[config.mk]
export PLATFORM = ihp-sg13g2
export DESIGN_NAME = display_scheduler
export DESIGN_NICKNAME = d
export VERILOG_FILES = /design/src/rtl/display_scheduler.sv
export SDC_FILE = /design/constraint.sdc
export NUM_CORES = 1
export LEC_CHECK = 0
export ABC_AREA = 1
export BUFFER_PORTS_ARGS = -buffer_cell sg13g2_buf_2
export CAP_MARGIN = 15
export CORE_MARGIN = 20
export CORE_UTILIZATION = 45
export CTS_CLUSTER_DIAMETER = 30
export DETAILED_ROUTE_END_ITERATION = 8
export GPL_ROUTABILITY_DRIVEN = 0
export PLACE_DENSITY = 0.68
export SYNTH_ARGS = -nofsm -noshare
export SYNTH_HDL_FRONTEND = slang
export SYNTH_SLANG_ARGS = --single-unit
[constraint.sdc]
create_clock -name clk -period 1.8 [get_ports clk]
set_input_delay 0.09 -clock clk [delete_from_list [all_inputs] [get_ports clk]]
set_output_delay 0.09 -clock clk [all_outputs]
set_load 0.01 [all_outputs]
[src/rtl/display_scheduler.sv]
// Time-shares one 4-digit hex display between four 16-bit sources,
// with a preempting alert channel and a manual pin-to-source mode.
module display_scheduler #(
  parameter int TICK_DIV    = 100000,
  parameter int DWELL_TICKS = 1000
) (
  input  logic        clk,
  input  logic        rst_n,
  input  logic [63:0] src_data,
  input  logic [3:0]  src_req,
  input  logic        manual_en,
  input  logic [1:0]  manual_sel,
  input  logic        alert_req,
  input  logic [15:0] alert_data,
  output logic [15:0] digits,
  output logic [1:0]  ones_place,
  output logic        enable_dp,
  output logic [3:0]  grant,
  output logic [1:0]  active_src,
  output logic [3:0]  done,
  output logic        alert_ack
);

  localparam int PW =
    (TICK_DIV > 2) ? $clog2(TICK_DIV) : 1;
  localparam int DW =
    (DWELL_TICKS > 2) ? $clog2(DWELL_TICKS) : 1;
  localparam logic [PW-1:0] PMAX = PW'(TICK_DIV - 1);
  localparam logic [DW-1:0] DMAX = DW'(DWELL_TICKS - 1);

  typedef enum logic [1:0] {
    IDLE,
    SHOW,
    ALERT,
    MANUAL
  } state_e;

  state_e      state_q, state_d;
  logic [15:0] digits_q, digits_d;
  logic [3:0]  grant_q, grant_d;
  logic [1:0]  active_q, active_d;
  logic [1:0]  ones_q, ones_d;
  logic        dp_q, dp_d;
  logic [3:0]  done_q, done_d;
  logic        ack_q, ack_d;
  logic [1:0]  rr_q, rr_d;
  logic [1:0]  saved_q, saved_d;
  logic [PW-1:0] presc_q, presc_d;
  logic [DW-1:0] dwell_q, dwell_d;

  logic       tick;
  logic       expiry;
  logic       found;
  logic [1:0] sel;
  logic       count;
  logic       to_alert;
  logic       to_manual;
  logic       to_idle;

  function automatic logic [15:0] word(
    input logic [63:0] d,
    input logic [1:0]  i
  );
    return d[{i, 4'b0000} +: 16];
  endfunction

  assign tick   = (presc_q == PMAX);
  assign expiry = tick && (dwell_q == DMAX);

  // Scan rr+1, rr+2, ... so the last owner is considered last.
  always_comb begin
    logic [1:0] cand;
    cand  = '0;
    found = 1'b0;
    sel   = rr_q;
    for (int k = 1; k <= 4; k++) begin
      cand = rr_q + 2'(k);
      if (!found && src_req[cand]) begin
        found = 1'b1;
        sel   = cand;
      end
    end
  end

  always_comb begin
    state_d   = state_q;
    digits_d  = digits_q;
    grant_d   = grant_q;
    active_d  = active_q;
    ones_d    = ones_q;
    dp_d      = dp_q;
    done_d    = '0;
    ack_d     = 1'b0;
    rr_d      = rr_q;
    saved_d   = saved_q;
    presc_d   = '0;
    dwell_d   = '0;
    count     = 1'b0;
    to_alert  = 1'b0;
    to_manual = 1'b0;
    to_idle   = 1'b0;

    unique case (state_q)
      IDLE: begin
        if (alert_req) begin
          to_alert = 1'b1;
        end else if (manual_en) begin
          to_manual = 1'b1;
        end else if (found) begin
          state_d  = SHOW;
          grant_d  = 4'b0001 << sel;
          active_d = sel;
          ones_d   = sel;
          dp_d     = 1'b1;
          digits_d = word(src_data, sel);
          saved_d  = rr_q;
          rr_d     = sel;
        end else begin
          to_idle = 1'b1;
        end
      end
      SHOW: begin
        if (alert_req) begin
          to_alert = 1'b1;
          if (expiry) done_d[active_q] = 1'b1;
          else        rr_d = saved_q;
        end else if (manual_en) begin
          to_manual = 1'b1;
        end else if (expiry) begin
          to_idle          = 1'b1;
          done_d[active_q] = 1'b1;
        end else if (!src_req[active_q]) begin
          to_idle = 1'b1;
        end else begin
          digits_d = word(src_data, active_q);
          count    = 1'b1;
        end
      end
      ALERT: begin
        if (!alert_req || expiry) begin
          ack_d = alert_req && expiry;
          if (manual_en) to_manual = 1'b1;
          else           to_idle   = 1'b1;
        end else begin
          digits_d = alert_data;
          count    = 1'b1;
        end
      end
      MANUAL: begin
        if (alert_req)      to_alert  = 1'b1;
        else if (manual_en) to_manual = 1'b1;
        else                to_idle   = 1'b1;
      end
      default: to_idle = 1'b1;
    endcase

    if (count) begin
      presc_d = tick ? '0 : presc_q + 1'b1;
      dwell_d = tick ? dwell_q + 1'b1 : dwell_q;
    end

    if (to_alert) begin
      state_d  = ALERT;
      grant_d  = '0;
      dp_d     = 1'b0;
      digits_d = alert_data;
    end
    if (to_manual) begin
      state_d  = MANUAL;
      grant_d  = '0;
      active_d = manual_sel;
      ones_d   = manual_sel;
      dp_d     = 1'b1;
      digits_d = word(src_data, manual_sel);
    end
    if (to_idle) begin
      state_d = IDLE;
      grant_d = '0;
      dp_d    = 1'b0;
    end
  end

  always_ff @(posedge clk or negedge rst_n) begin
    if (!rst_n) begin
      state_q  <= IDLE;
      digits_q <= '0;
      grant_q  <= '0;
      active_q <= '0;
      ones_q   <= '0;
      dp_q     <= 1'b0;
      done_q   <= '0;
      ack_q    <= 1'b0;
      rr_q     <= 2'd3;
      saved_q  <= 2'd3;
      presc_q  <= '0;
      dwell_q  <= '0;
    end else begin
      state_q  <= state_d;
      digits_q <= digits_d;
      grant_q  <= grant_d;
      active_q <= active_d;
      ones_q   <= ones_d;
      dp_q     <= dp_d;
      done_q   <= done_d;
      ack_q    <= ack_d;
      rr_q     <= rr_d;
      saved_q  <= saved_d;
      presc_q  <= presc_d;
      dwell_q  <= dwell_d;
    end
  end

  assign digits     = digits_q;
  assign ones_place = ones_q;
  assign enable_dp  = dp_q;
  assign grant      = grant_q;
  assign active_src = active_q;
  assign done       = done_q;
  assign alert_ack  = ack_q;

endmodule
Word-level counts from Yosys, hierarchy flattened
Cells that the tools add are included.
- word-level logic and storage cells: 168
- output and inout port bits: 30
- input port bits: 90
- register bits: 61
- muxes and demuxes: 93
- bitwise gates (word level): 2
- shift-type cells: 4
- $lt $le $gt $ge: 6
- $add $sub $neg: 5
- reduce and logical (&&, ||, !) cells: 24
- equality and inequality tests: 23
- operator list (cell ; number):
    64-bit by 7-bit variable part select with 16-bit output ; 3
    16-bit two-way mux ; 10
    16-bit case mux with 3 select lines ; 1
    4-bit two-way mux ; 11
    1-bit two-way mux ; 39
    2-bit two-way mux ; 18
    17-bit two-way mux ; 2
    4-bit != test (second input constant) ; 8
    10-bit two-way mux ; 2
    17-bit by 1-bit adder with 17-bit output (second input constant) ; 1
    17-bit == test (second input constant) ; 1
    2-bit by 3-bit less-than comparator with 1-bit output (second input constant) ; 5
    2-bit != test (second input constant) ; 6
    4-bit AND reduction ; 3
    10-bit by 1-bit adder with 10-bit output (second input constant) ; 1
    1-bit binary-select mux with 2-bit select ; 5
    10-bit == test (second input constant) ; 1
    9-bit AND reduction ; 1
    4-bit by 1-bit != test with 1-bit output (second input constant) ; 2
    4-bit nonzero test ; 2
    1-bit logical AND ; 6
    6-bit AND reduction ; 1
    2-bit nonzero test ; 3
    5-bit nonzero test ; 1
    16 further kinds ; 24

Logic depth before layout (Yosys ltp)
Gate-level depths: netlist (run 1).
- word-level depth: 21
- depth in mapped cells: 18
- mapped depth without buffers: 17

Worst setup path before layout (run 1)
Ideal clock, no wire load.
- path kind: register to register
- start: reg rr_q[0]
- end: reg digits_q[0], in the netlist digits[0]
- period minus slack after synthesis: 1546 ps
- setup slack: 254 ps
- cell stages (with the launch flop): 17
- arrival time: 1425 ps
- required time: 1679 ps
- cells stage by stage: dfrbpq_1 > buf_16 > inv_8 > nand2_2 > nand2_2 > nor2_1 > nor2_2 > a21oi_2 > xnor2_1 > nand2_2 > nor2_2 > nor2_1 > nand2_2 > nand2_2 > nand2_2 > nand2_2 > a21oi_2
- word-level cells in the longest chain between the ends: 20
- elaborated cells between the ends (all ways): 34
- those cells by class: add/sub (3); eq/ne (1); shift (1); mux (22); reduce/logical (7)
- ends and longest elaborated chain (what ; line ; text):
    from (decl) ; 46 ; logic [1:0] rr_q, rr_d;
    from (signal assigned) ; 206 ; rr_q <= rr_d;
    2-bit by 1-bit adder with 2-bit output ; 77 ; cand = rr_q + 2'(k);
    1-bit binary-select mux with 2-bit select ; 78 ; if (!found && src_req[cand]) begin
    1-bit two-way mux (implied by the code) ; 78 ;
    1-bit two-way mux ; 78 ;
    1-bit zero test ; 78 ;
    1-bit logical AND ; 78 ;
    1-bit two-way mux ; 78 ;
    1-bit zero test ; 78 ;
    (+4 left out) ; n/a ;
    2-bit two-way mux ; 78 ;
    64-bit by 7-bit variable part select with 16-bit output ; 64 ; return d[{i, 4'b0000} +: 16];
    16-bit two-way mux ; 109 ; end else if (found) begin
    16-bit two-way mux ; 107 ; end else if (manual_en) begin
    16-bit two-way mux ; 105 ; if (alert_req) begin
    16-bit case mux with 3 select lines ; 103 ; unique case (state_q)
    16-bit two-way mux ; 162 ; if (to_alert) begin
    16-bit two-way mux ; 168 ; if (to_manual) begin
    to (signal assigned) ; 199 ; digits_q <= digits_d;
    to (decl) ; 39 ; logic [15:0] digits_q, digits_d;
Parallel ways exist; a longest one is shown, timed or not. The select of a mux whose other input is x is not followed.
A chain may end at the register's enable or synchronous reset.

Worst setup path in the final report (run 1)
- start: reg rr_q[0]
- end: reg digits_q[2], in the netlist digits[2]
Same word-level chain as after synthesis.

==> impl_metrics.tcl, run 1 <==
set metrics [dict create \
    die_h_microns 178 \
    grt_pass1_wl_mm 35.4 \
    status "finished with violations" \
    antenna_found_initial 0 \
    taps 0 \
    synthesis.nets 802 \
    grt_pass1_vias 5563 \
    layout_commonest_cell "nand2_1" \
    start_util_pct 47.2 \
    drc 0 \
    tritoncts "done" \
    worst_slew_pin_slew_ns 0.332 \
    vias 5619 \
    wirelength_mm 22.7 \
    rows 35 \
    holdPathStages 5 \
    metal4_length_mm 1.15 \
    hold_path_end "digits[8]$_DFFE_PN0P_" \
    yosys_warnings 1 \
    placed_area_sq_um 9960 \
    timing.final.crit_share_pct 93.8 \
    final_util_pct 58.5 \
    design_area_sq_um 10700 \
    holdWs_ns 0.0468 \
    drive_gt1_share_pct 25.9 \
    die_w_microns 178 \
    route.layer.metal2.wl_mm 10.8 \
    setup_viol 0 \
    slew_headroom_pct 86.7 \
    grt.overflow.total 0 \
    violations "max-fanout violations" \
    gr-usage-all-layers_pct 9.71 \
    ys.flop_type "dfrbpq_1" \
    critPathLaunchType "register" \
    syn-mean-instance-area_sq_um 12.1 \
    syn_area_sq_um 8610 \
    rr_worst_depth 16 \
    fin_cells 910 \
    fmax_mhz 592 \
    hold_viol 0 \
    wl_metal3_mm 10.6 \
    synthDistinctLibCells 28 \
    wl_per_cell_microns 24.9 \
    clkTransAtPathRegs_ns 0.03 \
    drtIter0Drc 306 \
    required_ns 2.01 \
    drv_cap 0 \
    power_density_nw_per_um2 739 \
    reg2reg_slack_ns 0.11 \
    die_area_sq_um 31800 \
    root_buffer "buf_4" \
    criticalPathCategory "reg2reg" \
    layout_common_cells "142 x nand2_1, 128 x buf_2, 79 x a22oi_1, 77 x inv_1, 72 x buf_1" \
    cellLeakagePower_uw 0.530 \
    regToRegStartpoint "rr_q[0]$_DFFE_PN1P_" \
    yosysSeqAreaShare_pct 34.2 \
    cp_max_fo 6 \
    cts_buffers 17 \
    core_sq_um 18200 \
    dp_hpwl_mm 18.6 \
    arrival_ns 1.89 \
    vias_per_cell 6.17 \
    worstHoldStart "alert_data[8]" \
    final_nets 998 \
    port_buffers 119 \
    reg2reg_to "digits[2]$_DFFE_PN0P_" \
    insertion_delay_ns 0.33 \
    worst_ir_drop_vdd_uv 12700 \
    area_growth_syn_to_layout_pct 23.9 \
    hold_class "in2reg" \
    fin_crit_ns 1.69 \
    htreeDepth 4 \
    end_kind "register" \
    ys_ff_latch 60 \
    n_antenna_cell 0 \
    drv_slew 0 \
    io_pins 120 \
    cts_buffer_depth 2 \
    synthCells 712 \
    clock-sinks 60 \
    drt-pass1-iter-count 7 \
    clock_skew_ns 0.00810 \
    grt_max_degree 17 \
    post-place-cells 866 \
    drv_fanout 1 \
    ant_nets 0 \
]
-- stage by stage --
stage                     TNS (ns)  total power (uW)  worst slack (ns)
after detailed placement    -0.315              6380           -0.0505
final                            0              7880             0.111
after floorplan                  0              4990             0.254
after global routing        -0.333              8460           -0.0408
after CTS                        0              7450            0.0137
after global placement           0              6290            0.0586
-- worst max-delay path, stage by stage (launching register included) --
cell and delay (ns):
dfrbpq_2 0.21, buf_8 0.10, inv_8 0.03, nor2_1 0.09, nor3_2 0.06, nor2_2 0.09, a21oi_2 0.11, xnor2_1 0.19
buf_1 0.11, nor2_2 0.14, buf_1 0.14, a22oi_1 0.06, nand2_1 0.05, nand2_1 0.05, nand2_1 0.05, nand2_1 0.05
nand2_1 0.04
-- layout make-up --
cell class              instances  area (sq um)
clock buffers                  17           392
multi-input cells             541          4940
repair buffers                212          1920
fillers                      1048          7570
clock inverters                 4          21.8
inverters                      76           441
flip-flops and latches         60          2940
-- worst max-delay path by stage --
stage	from	end	slack [ns]	depth (start not counted)
finish	rr_q[0]$_DFFE_PN1P_	digits[2]$_DFFE_PN0P_	0.11	16
detailed placement	rr_q[0]$_DFFE_PN1P_	digits[3]$_DFFE_PN0P_	-0.05	19
floorplan	rr_q[0]$_DFFE_PN1P_	digits[0]$_DFFE_PN0P_	0.25	16
global placement	rr_q[0]$_DFFE_PN1P_	digits[8]$_DFFE_PN0P_	0.06	18
global route	rr_q[0]$_DFFE_PN1P_	digits[4]$_DFFE_PN0P_	-0.04	17
CTS	rr_q[0]$_DFFE_PN1P_	digits[3]$_DFFE_PN0P_	0.01	19
-- cells in the mapped netlist (4+ instances only) --
cell / count / area [sq um]
a21oi_2: 8 / 116
inv_1: 73 / 397
buf_2: 4 / 36.3
nand2_2: 40 / 435
nor2_2: 9 / 98.0
nand4_1: 5 / 54.4
nand3_1: 17 / 154
o21ai_1: 29 / 263
nor2b_1: 20 / 181
nor2_1: 74 / 537
xnor2_1: 4 / 58.1
nor2b_2: 6 / 76.2
buf_4: 4 / 58.1
a21oi_1: 52 / 472
nand2_1: 146 / 1060
nor4_1: 5 / 54.4
a22oi_1: 79 / 857
nor3_1: 37 / 336
dfrbpq_1: 60 / 2940
buf_1: 26 / 189
a221oi_1: 4 / 58.1
-- sequential cells by signal, summed over array words and instances (netlist names) --
| name | cells |
|---|---|
| ones_place | 2 |
| saved_q | 2 |
| presc_q | 17 |
| state_q | 2 |
| grant | 4 |
| done | 4 |
| dwell_q | 10 |
| alert_ack | 1 |
| rr_q | 2 |
| digits | 16 |
-- per-layer routing --
| metal | track usage [%] | up-vias | part of all wire (%) |
|---|---|---|---|
| Metal3 | 16.4 | 235 | 47 |
| Metal2 | 23.0 | 2544 | 48 |
| Metal4 | 0.144 | 5 | 5.1 |
| Metal5 | 0 | - | 0.19 |
| Metal1 | - | 2835 | - |
-- power breakdown --
group / internal (uW) / total, uW / switching (uW)
logic: 1850 / 4490 / 2640
registers: 2200 / 2340 / 143
clock network: 674 / 1050 / 374
-- logic make-up (layout without fill, tap and decap cells) --
kind of cell	Yosys count	after routing	synth area share [%]
AOI/OAI and AO/OA	172	172	20.5
xor gates and xnor gates	6	6	1.01
buffers and inverters	111	309	8.94
DFF	60	60	34.2
and+or+nand+nor	363	363	35.3
-- what timing repair did --
item,CTS,global route
setup buffers,0,22
resized for setup,1,22
pin swaps,0,8
setup endpoints to repair,13,19
endpoints found under the hold margin,4,0
hold buffers,1,0
No activity file was read; power rests on OpenSTA's default activity.
==> run 2: changes to the inputs <==
--- a/config.mk
+++ b/config.mk
@@ -11,6 +11,7 @@
 export CORE_MARGIN = 20
 export CORE_UTILIZATION = 45
 export CTS_CLUSTER_DIAMETER = 30
+export CTS_CLUSTER_SIZE = 7
 export DETAILED_ROUTE_END_ITERATION = 8
 export GPL_ROUTABILITY_DRIVEN = 0
 export PLACE_DENSITY = 0.68
==> constraint.sdc (replaced) <==
create_clock -name clk -period 1.93 [get_ports clk]
set_input_delay 0.0965 -clock clk [delete_from_list [all_inputs] [get_ports clk]]
set_output_delay 0.0965 -clock clk [all_outputs]
set_load 0.01 [all_outputs]
==> impl_metrics.tcl, run 2 (synthesis results as in run 1) <==
set metrics [dict create \
    status "finished with violations" \
    violations "max-fanout violations" \
    clock_skew_ns 0.00746 \
    regToRegStartpoint "rr_q[0]$_DFFE_PN1P_" \
    start_util_pct 47.2 \
    n_antenna_cell 0 \
    power_density_nw_per_um2 677 \
    reg2reg_to "digits[4]$_DFFE_PN0P_" \
    multi_input_area_sq_um 4910 \
    die_area_sq_um 31800 \
    timing.final.crit_share_pct 92.7 \
    top_layer "Metal5" \
    critPathLaunch "rr_q[0]$_DFFE_PN1P_" \
    wl_metal3_mm 10.9 \
    die_h_microns 178 \
    path_buf_inv 3 \
    setup.worst_path.end "digits[4]$_DFFE_PN0P_" \
    crit_chain "buf_1 -> nand2_1 -> nand2_2 -> nand2_1 -> nand2_2 -> a21oi_2 -> xnor2_1 -> nand2_2 -> inv_2 -> buf_1 -> a21oi_1 -> nand2_1 -> nand2_1 -> nand2_1 -> nand2_1 -> nand2_1" \
    drt-pass1-iter-count 5 \
    insertion_delay_ns 0.33 \
    cp_slowest_cell "dfrbpq_2" \
    cts_buffers 17 \
    drc 0 \
    vias 5535 \
    dp_hpwl_mm 18.4 \
    metal4_length_mm 1.14 \
    taps 0 \
    setup_viol 0 \
    port_buffers 119 \
    grt_pass1_wl_mm 35.6 \
    drtIter0Drc 278 \
    criticalPathCategory "reg2reg" \
    core_sq_um 18200 \
    ant_nets 0 \
    fin_crit_ns 1.79 \
    rr_worst_depth 16 \
    die_w_microns 178 \
    top_register "presc_q" \
    design_area_sq_um 10400 \
    cts_buffer_depth 2 \
    io_pins 120 \
    tritoncts "done" \
    drive_gt1_share_pct 24.5 \
    required_ns 2.14 \
    critPathLaunchType "register" \
    drv_cap 0 \
    grt.overflow.total 0 \
    grt_max_degree 17 \
    layout_common_cells "145 x nand2_1, 123 x buf_2, 79 x a22oi_1, 77 x inv_1, 74 x nor2_1" \
    area_growth_syn_to_layout_pct 20.9 \
    wirelength_mm 22.6 \
    clkTransAtPathRegs_ns 0.03 \
    arrival_ns 2.00 \
    drv_fanout 1 \
    wl_per_cell_microns 25.5 \
    layout_commonest_cell "nand2_1" \
    grt_pass1_vias 5661 \
    max_stage_delay_ns 0.24 \
    seq_area_sq_um 2940 \
    rows 35 \
    crit_path_frequent_cell "nand2_1" \
    slew_headroom_pct 87.0 \
    fmax_mhz 559 \
    reg2reg_slack_ns 0.14 \
    route.layer.metal2.wl_mm 10.5 \
    antenna_found_initial 0 \
    final_nets 976 \
    end_kind "register" \
    root_buffer "buf_4" \
    cellLeakagePower_uw 0.539 \
    clock-sinks 60 \
    gr-usage-all-layers_pct 9.70 \
    worst_slew_pin_slew_ns 0.327 \
    final.fill_count 1081 \
    crit_cells 16 \
    cp_max_fo 8 \
    drv_slew 0 \
    largest_reg_flops 17 \
    htreeDepth 4 \
    placed_area_sq_um 9910 \
    crit_family "simple AND/OR/NAND/NOR gates" \
    hold_viol 0 \
    vias_per_cell 6.23 \
    finalSetupTns_ns 0 \
    worst_ir_drop_vdd_uv 9720 \
    hold_class "in2async" \
]
==> run 2: what timing repair did <==
action | in CTS | in global routing
setup endpoints to repair | 2 | 19
hold buffers | 0 | 0
pin swaps | 0 | 2
setup buffers | 0 | 6
resized for setup | 1 | 3
==> run 2: power breakdown <==
group	switching [uW]	total (uW)	internal (uW)
clock network	348	977	629
registers	143	2190	2050
logic	2390	3870	1480
==> run 2: area by class of cell <==
cell class | count | area share [%]
Clock inverter | 4 | 0.209
Clock buffer | 17 | 3.77
Multi-Input combinational cell | 541 | 47.2
Timing Repair Buffer | 190 | 16.3
Inverter | 76 | 4.24
Sequential cell | 60 | 28.3
==> run 2: worst min-delay path by stage <==
stage,from,endpoint,slack [ns],depth (start not counted)
after global placement,presc_q[0]$_DFF_PN0_,presc_q[0]$_DFF_PN0_,0.27,1
after floorplan,rst_n,alert_ack$_DFF_PN0_,0.19,0
after CTS,rst_n,digits[1]$_DFFE_PN0P_,0.008,1
after global routing,rst_n,digits[1]$_DFFE_PN0P_,0.006,1
final,rst_n,digits[1]$_DFFE_PN0P_,0.02,1
after detailed placement,presc_q[0]$_DFF_PN0_,presc_q[0]$_DFF_PN0_,0.28,1
==> run 2: metal layers <==
metal   vias to the layer above  track usage [%]
Metal4                        2            0.158
Metal5                        -                0
Metal3                      235             17.0
Metal1                     2794                -
Metal2                     2504             22.2
==> run 2: worst reg2reg max path: stages, from the launching register on <==
cell      delay (ns)
dfrbpq_2        0.24
buf_1           0.10
nand2_1         0.05
nand2_2         0.06
nand2_1         0.07
nand2_2         0.09
a21oi_2         0.11
xnor2_1         0.24
nand2_2         0.11
inv_2           0.04
buf_1           0.18
a21oi_1         0.12
nand2_1         0.06
nand2_1         0.05
nand2_1         0.04
nand2_1         0.05
nand2_1         0.05
==> run 2: metrics by stage <==
stage,setup slack (ns),utilization [%],cells,hold WS [ns],total power (uW)
2_1_floorplan,0.384,-,712,0.194,4660
3_3_place_gp,0.115,54.4,861,0.268,5840
3_5_place_dp,-0.0269,54.4,861,0.284,5920
4_1_cts,0.0548,56.7,882,0.00802,6920
5_1_grt,-0.0300,57.1,888,0.00580,7490
6_report,0.142,57.1,888,0.0202,7040
==> run 3: changes to the inputs <==
--- a/config.mk
+++ b/config.mk
@@ -5,7 +5,6 @@
 export SDC_FILE = /design/constraint.sdc
 export NUM_CORES = 1
 export LEC_CHECK = 0
-export ABC_AREA = 1
 export BUFFER_PORTS_ARGS = -buffer_cell sg13g2_buf_2
 export CAP_MARGIN = 15
 export CORE_MARGIN = 20
@@ -14,7 +13,8 @@
 export CTS_CLUSTER_SIZE = 7
 export DETAILED_ROUTE_END_ITERATION = 8
 export GPL_ROUTABILITY_DRIVEN = 0
-export PLACE_DENSITY = 0.68
+export PLACE_DENSITY = 0.71
+export SKIP_CTS_REPAIR_TIMING = 1
 export SYNTH_ARGS = -nofsm -noshare
 export SYNTH_HDL_FRONTEND = slang
 export SYNTH_SLANG_ARGS = --single-unit
==> constraint.sdc (replaced) <==
create_clock -name clk -period 1.5 [get_ports clk]
set_input_delay 0.075 -clock clk [delete_from_list [all_inputs] [get_ports clk]]
set_output_delay 0.075 -clock clk [all_outputs]
set_load 0.01 [all_outputs]
==> impl_metrics.tcl, run 3 <==
set metrics [dict create \
    status "finished with violations" \
    violations "max-fanout violations, negative setup slack" \
    syn_area_sq_um 8320 \
    grt.overflow.total 0 \
    largest_reg_flops 17 \
    worstHoldStart "manual_sel[1]" \
    fin_crit_ns 1.54 \
    fmax_mhz 650 \
    rr_worst_depth 9 \
    yosysSeqAreaShare_pct 35.3 \
    top_register "presc_q" \
    tritoncts "done" \
    regToRegStartpoint "presc_q[1]$_DFF_PN0_" \
    crit_family "simple AND/OR/NAND/NOR gates" \
    synthDistinctLibCells 35 \
    vias 4512 \
    syn-mean-instance-area_sq_um 17.6 \
    critPathLaunchType "register" \
    synth_largest_area_cell "dfrbpq_1" \
    n_antenna_cell 0 \
    port_buffers 119 \
    final_nets 773 \
    ant_nets 0 \
    timing.final.crit_share_pct 103 \
    die_w_microns 176 \
    holdPathStages 2 \
    netlist_top_cells_count "60 x dfrbpq_1, 50 x a22oi_1, 38 x mux4_1, 38 x nor2_1, 31 x buf_1" \
    path_buf_inv 2 \
    drt-pass1-iter-count 4 \
    arrival_ns 1.74 \
    io_pins 120 \
    cp_max_fo 6 \
    criticalPathCategory "reg2reg" \
    die_h_microns 176 \
    worst_slack_ns -0.0393 \
    drv_cap 0 \
    hold_path_end "ones_place[1]$_DFFE_PN0P_" \
    required_ns 1.70 \
    wl_per_cell_microns 29.4 \
    end_kind "register" \
    clkTransAtPathRegs_ns 0.03 \
    vias_per_cell 6.59 \
    finalPower_uw 5550 \
    yosysTopAreaCellShare_pct 35.3 \
    drtIter0Drc 325 \
    power_density_nw_per_um2 526 \
    insertion_delay_ns 0.33 \
    crit_chain "and4_1 -> nand4_1 -> nor4_2 -> buf_1 -> a21oi_2 -> nor2_2 -> buf_4 -> a21oi_1 -> a22oi_1" \
    max_stage_delay_ns 0.22 \
    layout_commonest_cell "buf_2" \
    synth.most_common_cell "dfrbpq_1" \
    antenna_found_initial 0 \
    area_growth_syn_to_layout_pct 26.6 \
    wirelength_mm 20.1 \
    synthesis.nets 564 \
    cts_buffer_depth 2 \
    core_sq_um 18000 \
    synthCells 474 \
    dp_hpwl_mm 16.1 \
    rows 35 \
    grt_pass1_vias 4554 \
    grt_max_degree 17 \
    layout_common_cells "136 x buf_2, 73 x buf_1, 54 x dfrbpq_1, 50 x a22oi_1, 38 x mux4_1" \
    ys_ff_latch 60 \
    grt_pass1_wl_mm 30.4 \
    critPathLaunch "presc_q[1]$_DFF_PN0_" \
    setup_viol 15 \
    cp_slowest_cell "and4_1" \
    taps 0 \
    ys.flop_type "dfrbpq_1" \
    cts_buffers 17 \
    yosys_warnings 1 \
    drv_slew 0 \
    start_util_pct 46.3 \
    clock-sinks 60 \
    final_util_pct 58.6 \
    cellLeakagePower_uw 0.531 \
    hold_class "in2reg" \
    yosys-top-cells-area "dfrbpq_1 35%, mux4_1 17%, mux2_1 6.5%, a22oi_1 6.5%, nor2_1 3.3%" \
    clock_skew_ns 0.00491 \
    die_area_sq_um 31000 \
    drv_fanout 1 \
    reg2reg_slack_ns -0.04 \
    reg2reg_to "digits[15]$_DFFE_PN0P_" \
    root_buffer "buf_4" \
    worst_slew_pin_slew_ns 0.285 \
    drive_gt1_share_pct 26.9 \
    gr-usage-all-layers_pct 8.56 \
    htreeDepth 4 \
    slew_headroom_pct 88.6 \
    drc 0 \
    worst_ir_drop_vdd_uv 16100 \
    rsz0062_at_grt "true" \
    crit_cells 9 \
    hold_viol 0 \
]
-- run 3: cell count changes in the layout (fill, tap and decap cells not counted), moves of 15 or more --
cell and change:
nor2_1 -37, a22oi_1 -29, mux2_1 +30, nor3_1 -30, nand2_2 -40, and2_1 +18
o21ai_1 -20, inv_1 -54, nand2b_1 +15, mux4_1 +38, a21oi_1 -34, nand2_1 -116
-- run 3: layout make-up --
type / count / area [sq um]
fill: 969 / 7430
multi-input combinational: 353 / 4920
sequential: 60 / 2950
timing repair buffer: 232 / 2160
clock buffer: 17 / 392
inverter: 19 / 103
clock inverter: 4 / 21.8
-- run 3: where the power goes --
group | internal (uW) | total (uW) | switching, uW
logic | 1040 | 1860 | 821
registers | 2350 | 2420 | 79.2
clock network | 809 | 1270 | 458
total | 4190 | 5550 | 1360
-- run 3: how the worst max path moves through the flow --
stage	to	slack, ns
5_1_grt	digits[15]$_DFFE_PN0P_	-0.12
3_3_place_gp	digits[12]$_DFFE_PN0P_	0.06
3_5_place_dp	digits[8]$_DFFE_PN0P_	-0.003
6_report	digits[15]$_DFFE_PN0P_	-0.04
4_1_cts	presc_q[16]$_DFF_PN0_	-0.04
2_1_floorplan	digits[14]$_DFFE_PN0P_	0.01
-- run 3: layer usage --
metal	vias up	GRT usage, %	routed length, microns
Metal4	0	0.161	736
Metal3	133	12.6	8090
Metal5	-	0	0
Metal1	2261	-	-
Metal2	2118	22.8	11300
-- run 3: cell families after synthesis --
logic type | share of synthesized area, %
and+or+nand+nor | 18.3
xor gates and xnor gates | 4.53
muxes | 23.9
AOI/OAI and AO/OA | 12.0
DFF | 35.3
buffers and inverters | 5.97
-- run 3: metrics by stage --
stage | cell area (sq um) | instances | TNS (ns) | hold WS [ns] | worst slack [ns]
after global routing | 10500 | 685 | -2.24 | 0.0366 | -0.121
after detailed placement | 9720 | 640 | -0.00731 | 0.289 | -0.00331
after CTS | 10100 | 661 | -0.0977 | -0.0422 | -0.0361
after floorplan | 8320 | 474 | 0 | 0.172 | 0.0108
final | 10500 | 685 | -0.243 | 0.0535 | -0.0393
after global placement | 9720 | 640 | 0 | 0.284 | 0.0558
